### src/rtl/mem_arbiter.sv
// mem_arbiter: shares one RAM/UART controller between the data-memory port
// and the instruction-fetch port. Data requests win over fetch, and only one
// job is in flight at a time.
//
// Controller handshake: mc_need is raised in ACK. The controller accepts the
// job by dropping mc_done, and completes it by raising mc_done again, with
// mc_result valid while mc_done=1. Each requester holds its request until its
// one-cycle valid pulse, and the arbiter does not grant while a valid pulse is
// out. This keeps a held request from being served twice.
module mem_arbiter #(
  parameter int ADDR_W      = 18,
  parameter int DATA_W      = 16,
  parameter int ACK_TIMEOUT = 256
) (
  input  logic              clk,
  input  logic              rst,
  input  logic              if_req,
  input  logic [ADDR_W-1:0] if_addr,
  output logic [DATA_W-1:0] if_rdata,
  output logic              if_valid,
  input  logic              dm_rd,
  input  logic              dm_wr,
  input  logic [ADDR_W-1:0] dm_addr,
  input  logic [DATA_W-1:0] dm_wdata,
  output logic [DATA_W-1:0] dm_rdata,
  output logic              dm_valid,
  output logic              stall,
  output logic              mc_need,
  output logic              mc_rd,
  output logic              mc_wr,
  output logic [ADDR_W-1:0] mc_addr,
  output logic [DATA_W-1:0] mc_wdata,
  input  logic              mc_done,
  input  logic [DATA_W-1:0] mc_result,
  output logic              err_timeout
);

  typedef enum logic [1:0] {
    S_IDLE = 2'd0,
    S_ACK  = 2'd1,
    S_BUSY = 2'd2
  } state_t;

  localparam logic OWN_IF = 1'b0;
  localparam logic OWN_DM = 1'b1;

  localparam int CNT_W = $clog2(ACK_TIMEOUT + 1);
  localparam logic [CNT_W-1:0] TMO    = CNT_W'(ACK_TIMEOUT);
  localparam logic [CNT_W-1:0] TMO_M1 = CNT_W'(ACK_TIMEOUT - 1);

  state_t            state;
  state_t            state_nxt;
  logic              owner;
  logic              lat_rd;
  logic              lat_wr;
  logic [CNT_W-1:0]  ack_cnt;
  logic              dm_req;
  logic              grant;
  logic              done_ev;

  assign dm_req = dm_rd | dm_wr;

  // Pipeline stall: a request is outstanding and its completion pulse is not out.
  assign stall = (dm_req & ~dm_valid) | (if_req & ~if_valid);

  // State register.
  always_ff @(posedge clk or negedge rst) begin
    if (!rst) state <= S_IDLE;
    else      state <= state_nxt;
  end

  // Next-state logic. IDLE refuses to grant while a valid pulse is out.
  always_comb begin
    state_nxt = state;
    case (state)
      S_IDLE: if ((dm_req | if_req) && !if_valid && !dm_valid) state_nxt = S_ACK;
      S_ACK:  if (!mc_done) state_nxt = S_BUSY;
      S_BUSY: if (mc_done)  state_nxt = S_IDLE;
      default: state_nxt = S_IDLE;
    endcase
  end

  // FSM outputs and internal strobes.
  always_comb begin
    mc_need = (state == S_ACK);
    mc_rd   = lat_rd & (state != S_IDLE);
    mc_wr   = lat_wr & (state != S_IDLE);
    grant   = (state == S_IDLE) && (state_nxt == S_ACK);
    done_ev = (state == S_BUSY) && mc_done;
  end

  // Job latch: captured on grant and held through ACK and BUSY. When both
  // dm_rd and dm_wr are set, the job is a write.
  always_ff @(posedge clk or negedge rst) begin
    if (!rst) begin
      owner    <= OWN_IF;
      lat_rd   <= 1'b0;
      lat_wr   <= 1'b0;
      mc_addr  <= '0;
      mc_wdata <= '0;
    end else if (grant) begin
      if (dm_req) begin
        owner    <= OWN_DM;
        lat_rd   <= dm_rd & ~dm_wr;
        lat_wr   <= dm_wr;
        mc_addr  <= dm_addr;
        mc_wdata <= dm_wdata;
      end else begin
        owner    <= OWN_IF;
        lat_rd   <= 1'b1;
        lat_wr   <= 1'b0;
        mc_addr  <= if_addr;
      end
    end
  end

  // Completion: pulse the owner's valid flag and capture read data. Each
  // rdata register holds until the next read by the same owner.
  always_ff @(posedge clk or negedge rst) begin
    if (!rst) begin
      if_valid <= 1'b0;
      dm_valid <= 1'b0;
      if_rdata <= '0;
      dm_rdata <= '0;
    end else begin
      if_valid <= done_ev && (owner == OWN_IF);
      dm_valid <= done_ev && (owner == OWN_DM);
      if (done_ev && lat_rd) begin
        if (owner == OWN_IF) if_rdata <= mc_result;
        else                 dm_rdata <= mc_result;
      end
    end
  end

  // ACK-wait counter and sticky timeout flag. The flag sets on the same edge
  // the counter reaches ACK_TIMEOUT. The FSM keeps waiting in ACK.
  always_ff @(posedge clk or negedge rst) begin
    if (!rst) begin
      ack_cnt     <= '0;
      err_timeout <= 1'b0;
    end else begin
      if (grant) begin
        ack_cnt <= '0;
      end else if (state == S_ACK && ack_cnt != TMO) begin
        ack_cnt <= ack_cnt + CNT_W'(1);
      end
      if (state == S_ACK && ack_cnt >= TMO_M1) err_timeout <= 1'b1;
    end
  end

endmodule
### config.mk
export PLATFORM = asap7
export DESIGN_NAME = mem_arbiter
export DESIGN_NICKNAME = d
export VERILOG_FILES = /design/src/rtl/mem_arbiter.sv
export SDC_FILE = /design/constraint.sdc
export NUM_CORES = 1
export LEC_CHECK = 0
export ABC_AREA = 0
export BUFFER_PORTS_ARGS = -buffer_cell BUFx2_ASAP7_75t_R
export CORE_MARGIN = 3
export CORE_UTILIZATION = 52
export CORNER = TC
export CTS_CLUSTER_SIZE = 14
export DETAILED_ROUTE_END_ITERATION = 6
export GPL_ROUTABILITY_DRIVEN = 1
export GPL_TIMING_DRIVEN = 0
export PLACE_DENSITY = 0.82
export SYNTH_ARGS = -nofsm -noshare
export SYNTH_HDL_FRONTEND = slang
export SYNTH_SLANG_ARGS = --single-unit
### constraint.sdc
# times in ps, capacitances in fF
create_clock -name clk -period 323 [get_ports clk]
set_input_delay 48.45 -clock clk [delete_from_list [all_inputs] [get_ports clk]]
set_output_delay 48.45 -clock clk [all_outputs]
set_load 5 [all_outputs]
==> flow_metrics.tcl, run 1 <==
set metrics [dict create \
    yosys_warnings 1 \
    yosysMostFrequentCell "INVx1" \
    hp-class "in -> async" \
    dp_slack_ps 53.69 \
    reg2reg_depth 6 \
    dieArea_sq_um 275.0 \
    holdWs_ps 3.316 \
    maxSlewHeadroom_pct 58.60 \
    pwr-share-clk_pct 11.4 \
    synth_ff_type "DFFASRHQNx1" \
    ys_ff_latch 83 \
    htree_levels 3 \
    skew_ps 6.133 \
    syn_inst 405 \
    first_iter_violations 109 \
    ff2ff_setup_slack_ps 52 \
    cts_tree "built" \
    drcViolationCount 0 \
    rsz0062_at_grt "false" \
    dpl.cell_count 710 \
    ir_drop_mv 10.37 \
    arrival_ps 259 \
    antennaDiodeCount 0 \
    io-pin-count 147 \
    final.setup.tns_ps 0 \
    dp_hpwl_microns 1252 \
    overflow 0 \
    nets 737 \
    initial_core_util_pct 53.91 \
    final_util_pct 72.33 \
    cts_max_path_buffers 2 \
    routed_wl_microns 1552 \
    required_ps 275 \
    async_flop_share_pct 100.0 \
    core_area_sq_um 108.0 \
    layout_setup_ws_ps 15.31 \
    critPathLaunchType "flop" \
    ys_seq_area_share_pct 54.02 \
    switching_share_pct 43.05 \
    dr_total_vias 4520 \
    wl_per_cell_microns 2.086 \
    r2r_end "if_rdata[8]" \
    n_fill_cell 558 \
    syn2layout_area_growth_pct 34.17 \
    antenna_left 0 \
    cp-startpoint "state[0]" \
    layoutNonFillerInstCount 744 \
    cp_max_fo 10 \
    synth_area_leader_cell "DFFASRHQNx1" \
    finish.instance_area_sq_um 78.15 \
    p_switching_mw 0.6768 \
    maxCapViolations 0 \
    syn_area_per_cell_sq_um 0.1438 \
    cts_setup_buffers 0 \
    endpoint "mc_need" \
    synth.top_cells.by_count "INVx1, DFFASRHQNx1, NAND2x1" \
    crit_type "reg -> out" \
    period_needed_ps 307.7 \
    cts_sinks 83 \
    p_total_mw 1.572 \
    clk_root_buffer_cell "BUFx2" \
    status "finished, final reports clean" \
    power_frac_seq_pct 35.3 \
    netlist.area_leader.share_pct 54.02 \
    maxSlewViolCount 0 \
    synthDistinctLibCells 29 \
    die_w_microns 16.58 \
    insertion_delay_ps 65 \
    powerDensity_nw_per_um2 20110 \
    final-hold-violation-count 0 \
    rows 38 \
    dr_wl_m4_microns 226 \
    grt_pass1_wl_microns 2368 \
    power_frac_comb_pct 53.3 \
    power.leakage_nw 54.51 \
    grtUsageTotal_pct 6.650 \
    setup_viol 0 \
    dr_wl_m3_microns 689 \
    cts_buffers 9 \
    syn_area_sq_um 58.25 \
    worst_slew_pin_slew_ps 132.5 \
    use_m2_pct 12.23 \
    placed_area_sq_um 75.15 \
    numPortBuffers 146 \
    grt_use_m4_pct 4.425 \
    end_kind "output pin" \
    grt_max_degree 48 \
    place.gp.congestion 0.5476 \
    grt_util_m3_pct 12.22 \
    synthTopCellsByArea "DFFASRHQNx1, NAND2x1, INVx1, OA21x2, AOI21x1" \
    fin_crit_sh_pct 95.26 \
    fmax_mhz 3250 \
    detail_route.first_pass.iterations 4 \
    path_clk_slew_ps 37 \
    vias_per_cell 6.075 \
    grt_pass1_vias 4273 \
    multi_input_area_sq_um 20.63 \
    intPower_mw 0.8951 \
    drive_gt1_share_pct 39.97 \
    ff_latch_area_sq_um 31.46 \
    busiest_layer "M2" \
    wl_m2_microns 490 \
    rr_startpoint "state[0]" \
    die_y_microns 16.58 \
]
## cell usage in the layout, fill, tap and decap left out, types with 2 or more instances in the layout
master / n
BUFx8: 2
TIEHIx1: 83
OR4x1: 5
XOR2x2: 2
AOI21x1: 22
INVx1: 95
OR3x1: 5
NAND2x1: 53
BUFx3: 6
DFFASRHQNx1: 83
AO21x1: 21
AND4x1: 3
OAI21x1: 6
BUFx6f: 4
AND2x2: 3
BUFx2: 183
AND2x4: 2
OA211x2: 18
BUFx4f: 3
OR2x2: 3
AND3x1: 21
OA21x2: 33
BUFx10: 2
## per-layer routing
metal	up-vias	share of wire, %
M2	2400	32
M7	-	0
M3	311	44
M1	1705	-
M5	4	9.3
M4	100	15
M6	0	0
## sequential cells by signal, indices dropped and copies added (netlist names)
name	flops
mc_addr	18
dm_rdata	16
if_rdata	16
mc_wdata	16
ack_cnt	9
state	2
dm_valid	1
err_timeout	1
if_valid	1
lat_rd	1
lat_wr	1
owner	1
## logic make-up (layout without fill, tap and decap cells)
kind of cell / count (synthesis) / after routing / synth area share [%]
other cells: 1 / 83 / 0.07509
flops: 83 / 83 / 54.02
simple gates: 101 / 101 / 16.12
xor+xnor: 3 / 3 / 0.8260
compound gates: 101 / 101 / 18.37
buf+inv: 116 / 297 / 10.59
## power by group through the flow
stage	sequential, mW	combinational, mW	clock (mW)
2_1_floorplan	0.554	0.623	0
3_3_place_gp	0.563	0.831	0
3_5_place_dp	0.565	0.841	0
4_1_cts	0.555	0.846	0.180
5_1_grt	0.562	0.879	0.189
6_report	0.554	0.838	0.179
## cell type report
type	instances	share of cell area, %
buffer	20	2.500
clock buffer	16	2.090
inverter	96	5.392
timing repair buffer	165	15.88
sequential	83	40.26
tap	76	2.836
tie	83	4.646
multi-input combinational	205	26.40
## how the worst min path moves through the flow
| stage | to | slack (ps) | startpoint |
|---|---|---|---|
| detailed placement | mc_addr[1] | 58 | mc_addr[1] |
| CTS | dm_rdata[0] | 0.8 | mc_result[0] |
| global placement | mc_addr[13] | 57 | mc_addr[13] |
| finish | ack_cnt[7] | 3 | rst |
| global route | mc_wdata[0] | 0.7 | dm_wdata[0] |
| floorplan | ack_cnt[0] | 27 | rst |
## critical path, cell delays in order (launching register included)
cell	delay [ps]
DFFASRHQNx1	69
BUFx4f	30
INVx1	21
NAND2x2	23
INVx1	17
BUFx2	31
## timing repair
item,4_1_cts,5_1_grt
endpoints found under the setup margin,0,1
hold endpoints to repair,64,2
resized for setup,0,1
hold buffers,17,1
Power figures use the tool's default switching activity.
==> inputs of run 2 (changes only) <==
CORE_MARGIN = 2   (was 3)
==> run 2 against run 1 <==
Compared with the run above:
- utilization grew 0.054 points
- combinational power decreased by 0.6%
- global-route usage increased by 1.1 points
- die area fell by 23%
- via count down 0.88%
- power shrank 0.20%
- setup slack improved by 0.12 ps
- clock skew up 0.19 ps
- clock power barely moved
- non-clock buffer count up 1
- final area about the same
- critical path type unchanged
- largest power group unchanged
==> flow_metrics.tcl, run 2 (synthesis results as in run 1) <==
set metrics [dict create \
    drcViolationCount 0 \
    status "finished, final reports clean" \
    dr_wl_m4_microns 176 \
    rsz0062_at_grt "false" \
    critical-path-top-delay-family "buffers and inverters" \
    maxSlewHeadroom_pct 54.32 \
    maxSlewViolCount 0 \
    cts_max_path_buffers 2 \
    maxCapViolations 0 \
    routed_wl_microns 1390 \
    syn2layout_area_growth_pct 34.27 \
    critPathMaxStageDelay_ps 68 \
    nets 738 \
    final_cell_mix "BUFx2, INVx1, DFFASRHQNx1, TIEHIx1, NAND2x1" \
    detail_route.first_pass.iterations 3 \
    place.gp.congestion 0.5538 \
    cp_max_fo 10 \
    cts_sinks 83 \
    ir_drop_mv 9.282 \
    overflow 0 \
    crit_top_cell "INVx1" \
    dr_wl_m3_microns 652 \
    grtUsageTotal_pct 7.793 \
    first_iter_violations 76 \
    skew_ps 6.324 \
    rows 38 \
    path_clk_slew_ps 39 \
    hp-class "in -> async" \
    htree_levels 3 \
    grt_max_degree 44 \
    critPathLaunchType "flop" \
    r2r_end "mc_addr[16]" \
    dp_hpwl_microns 1108 \
    path_cells "BUFx4f, INVx1, NAND2x2, INVx1, BUFx2" \
    wl_m2_microns 449 \
    die_y_microns 14.58 \
    final_common_cell "BUFx2" \
    arrival_ps 259 \
    end_kind "output pin" \
    io-pin-count 147 \
    final.setup.tns_ps 0 \
    largest_register_ffs 18 \
    max_flop_register "mc_addr" \
    powerDensity_nw_per_um2 20060 \
    endpoint "mc_need" \
    setup_viol 0 \
    drive_gt1_share_pct 39.88 \
    grt_pass1_wl_microns 2168 \
    cts_tree "built" \
    clk_root_buffer_cell "BUFx2" \
    cp.depth 5 \
    power.leakage_nw 54.68 \
    ff2ff_setup_slack_ps 52 \
    dieArea_sq_um 212.7 \
    wl_per_cell_microns 1.871 \
    dr_total_vias 4480 \
    cp-startpoint "state[0]" \
    fmax_mhz 3251 \
    insertion_delay_ps 65 \
    slowest_stage "DFFASRHQNx1" \
    core_area_sq_um 108.0 \
    die_w_microns 14.58 \
    fin_crit_sh_pct 95.22 \
    final-hold-violation-count 0 \
    rr_startpoint "state[0]" \
    numPortBuffers 146 \
    required_ps 275 \
    period_needed_ps 307.6 \
    cts_setup_buffers 0 \
    grt_pass1_vias 4306 \
    reg2reg_depth 6 \
    initial_core_util_pct 53.91 \
    antenna_left 0 \
    cts_buffers 9 \
    crit_type "reg -> out" \
    p_total_mw 1.569 \
    path_buf_inv 4 \
    worst_slew_pin_slew_ps 146.2 \
    antennaDiodeCount 0 \
    vias_per_cell 6.030 \
]
-- run 2: report_power, final --
part           total [mW]  internal [mW]  switching [mW]  leakage (nW)
clock network       0.181         0.0873          0.0940          2.01
logic               0.833          0.341           0.492          37.7
registers           0.554          0.471          0.0829          15.0
total                1.57          0.899           0.669          54.7
-- run 2: through the flow --
| stage | cell area [sq um] | setup slack, ps | hold slack, ps | utilization [%] | instances |
|---|---|---|---|---|---|
| after floorplan | 61.83 | 78.08 | 27.29 | - | 487 |
| after global placement | 74.69 | 55.62 | 57.48 | 69.14 | 709 |
| after detailed placement | 75.15 | 53.43 | 57.95 | 69.55 | 710 |
| after CTS | 77.93 | 7.246 | 0.8210 | 72.13 | 740 |
| after global routing | 78.21 | 0.1890 | 0.2091 | 72.39 | 743 |
| final | 78.21 | 15.44 | 6.874 | 72.39 | 743 |
-- run 2: worst min path at each step --
stage                 startpoint           end  slack, ps  depth (start not counted)
floorplan                    rst    ack_cnt[0]         27                          0
global placement     mc_addr[12]   mc_addr[12]         57                          1
detailed placement   mc_addr[11]   mc_addr[11]         58                          1
CTS                 mc_result[0]   dm_rdata[0]        0.8                          2
global route        dm_wdata[11]  mc_wdata[11]        0.2                          3
finish                       rst   mc_addr[12]          7                          2
-- run 2: repair_timing --
item	4_1_cts	5_1_grt
gates resized for setup	0	1
endpoints found under the setup margin	0	1
endpoints found under the hold margin	39	5
hold buffers	16	3
-- run 2: worst reg2reg max path, delay by kind of cell (launching register included) --
family / cells / stage delay (ps)
AO/OA/AOI/OAI: 3 / 85
flip-flops: 1 / 70
buffers and inverters: 2 / 59
AND/OR/NAND/NOR: 1 / 37
-- run 2: cell type report --
cell class / count / area (sq um)
well taps: 76 / 2.216
fillers: 581 / 29.83
multi-input cells: 205 / 20.63
plain buffers: 20 / 1.954
clock buffers: 14 / 1.618
flip-flops and latches: 83 / 31.46
repair buffers: 166 / 12.48
inverters: 96 / 4.214
tie cells: 83 / 3.630
-- run 2: layer usage --
layer	global-route usage (%)	part of all wire, %
M2	15.35	32
M3	15.07	47
M4	4.073	13
M5	4.033	8.1
M6	0	0
M7	0	0
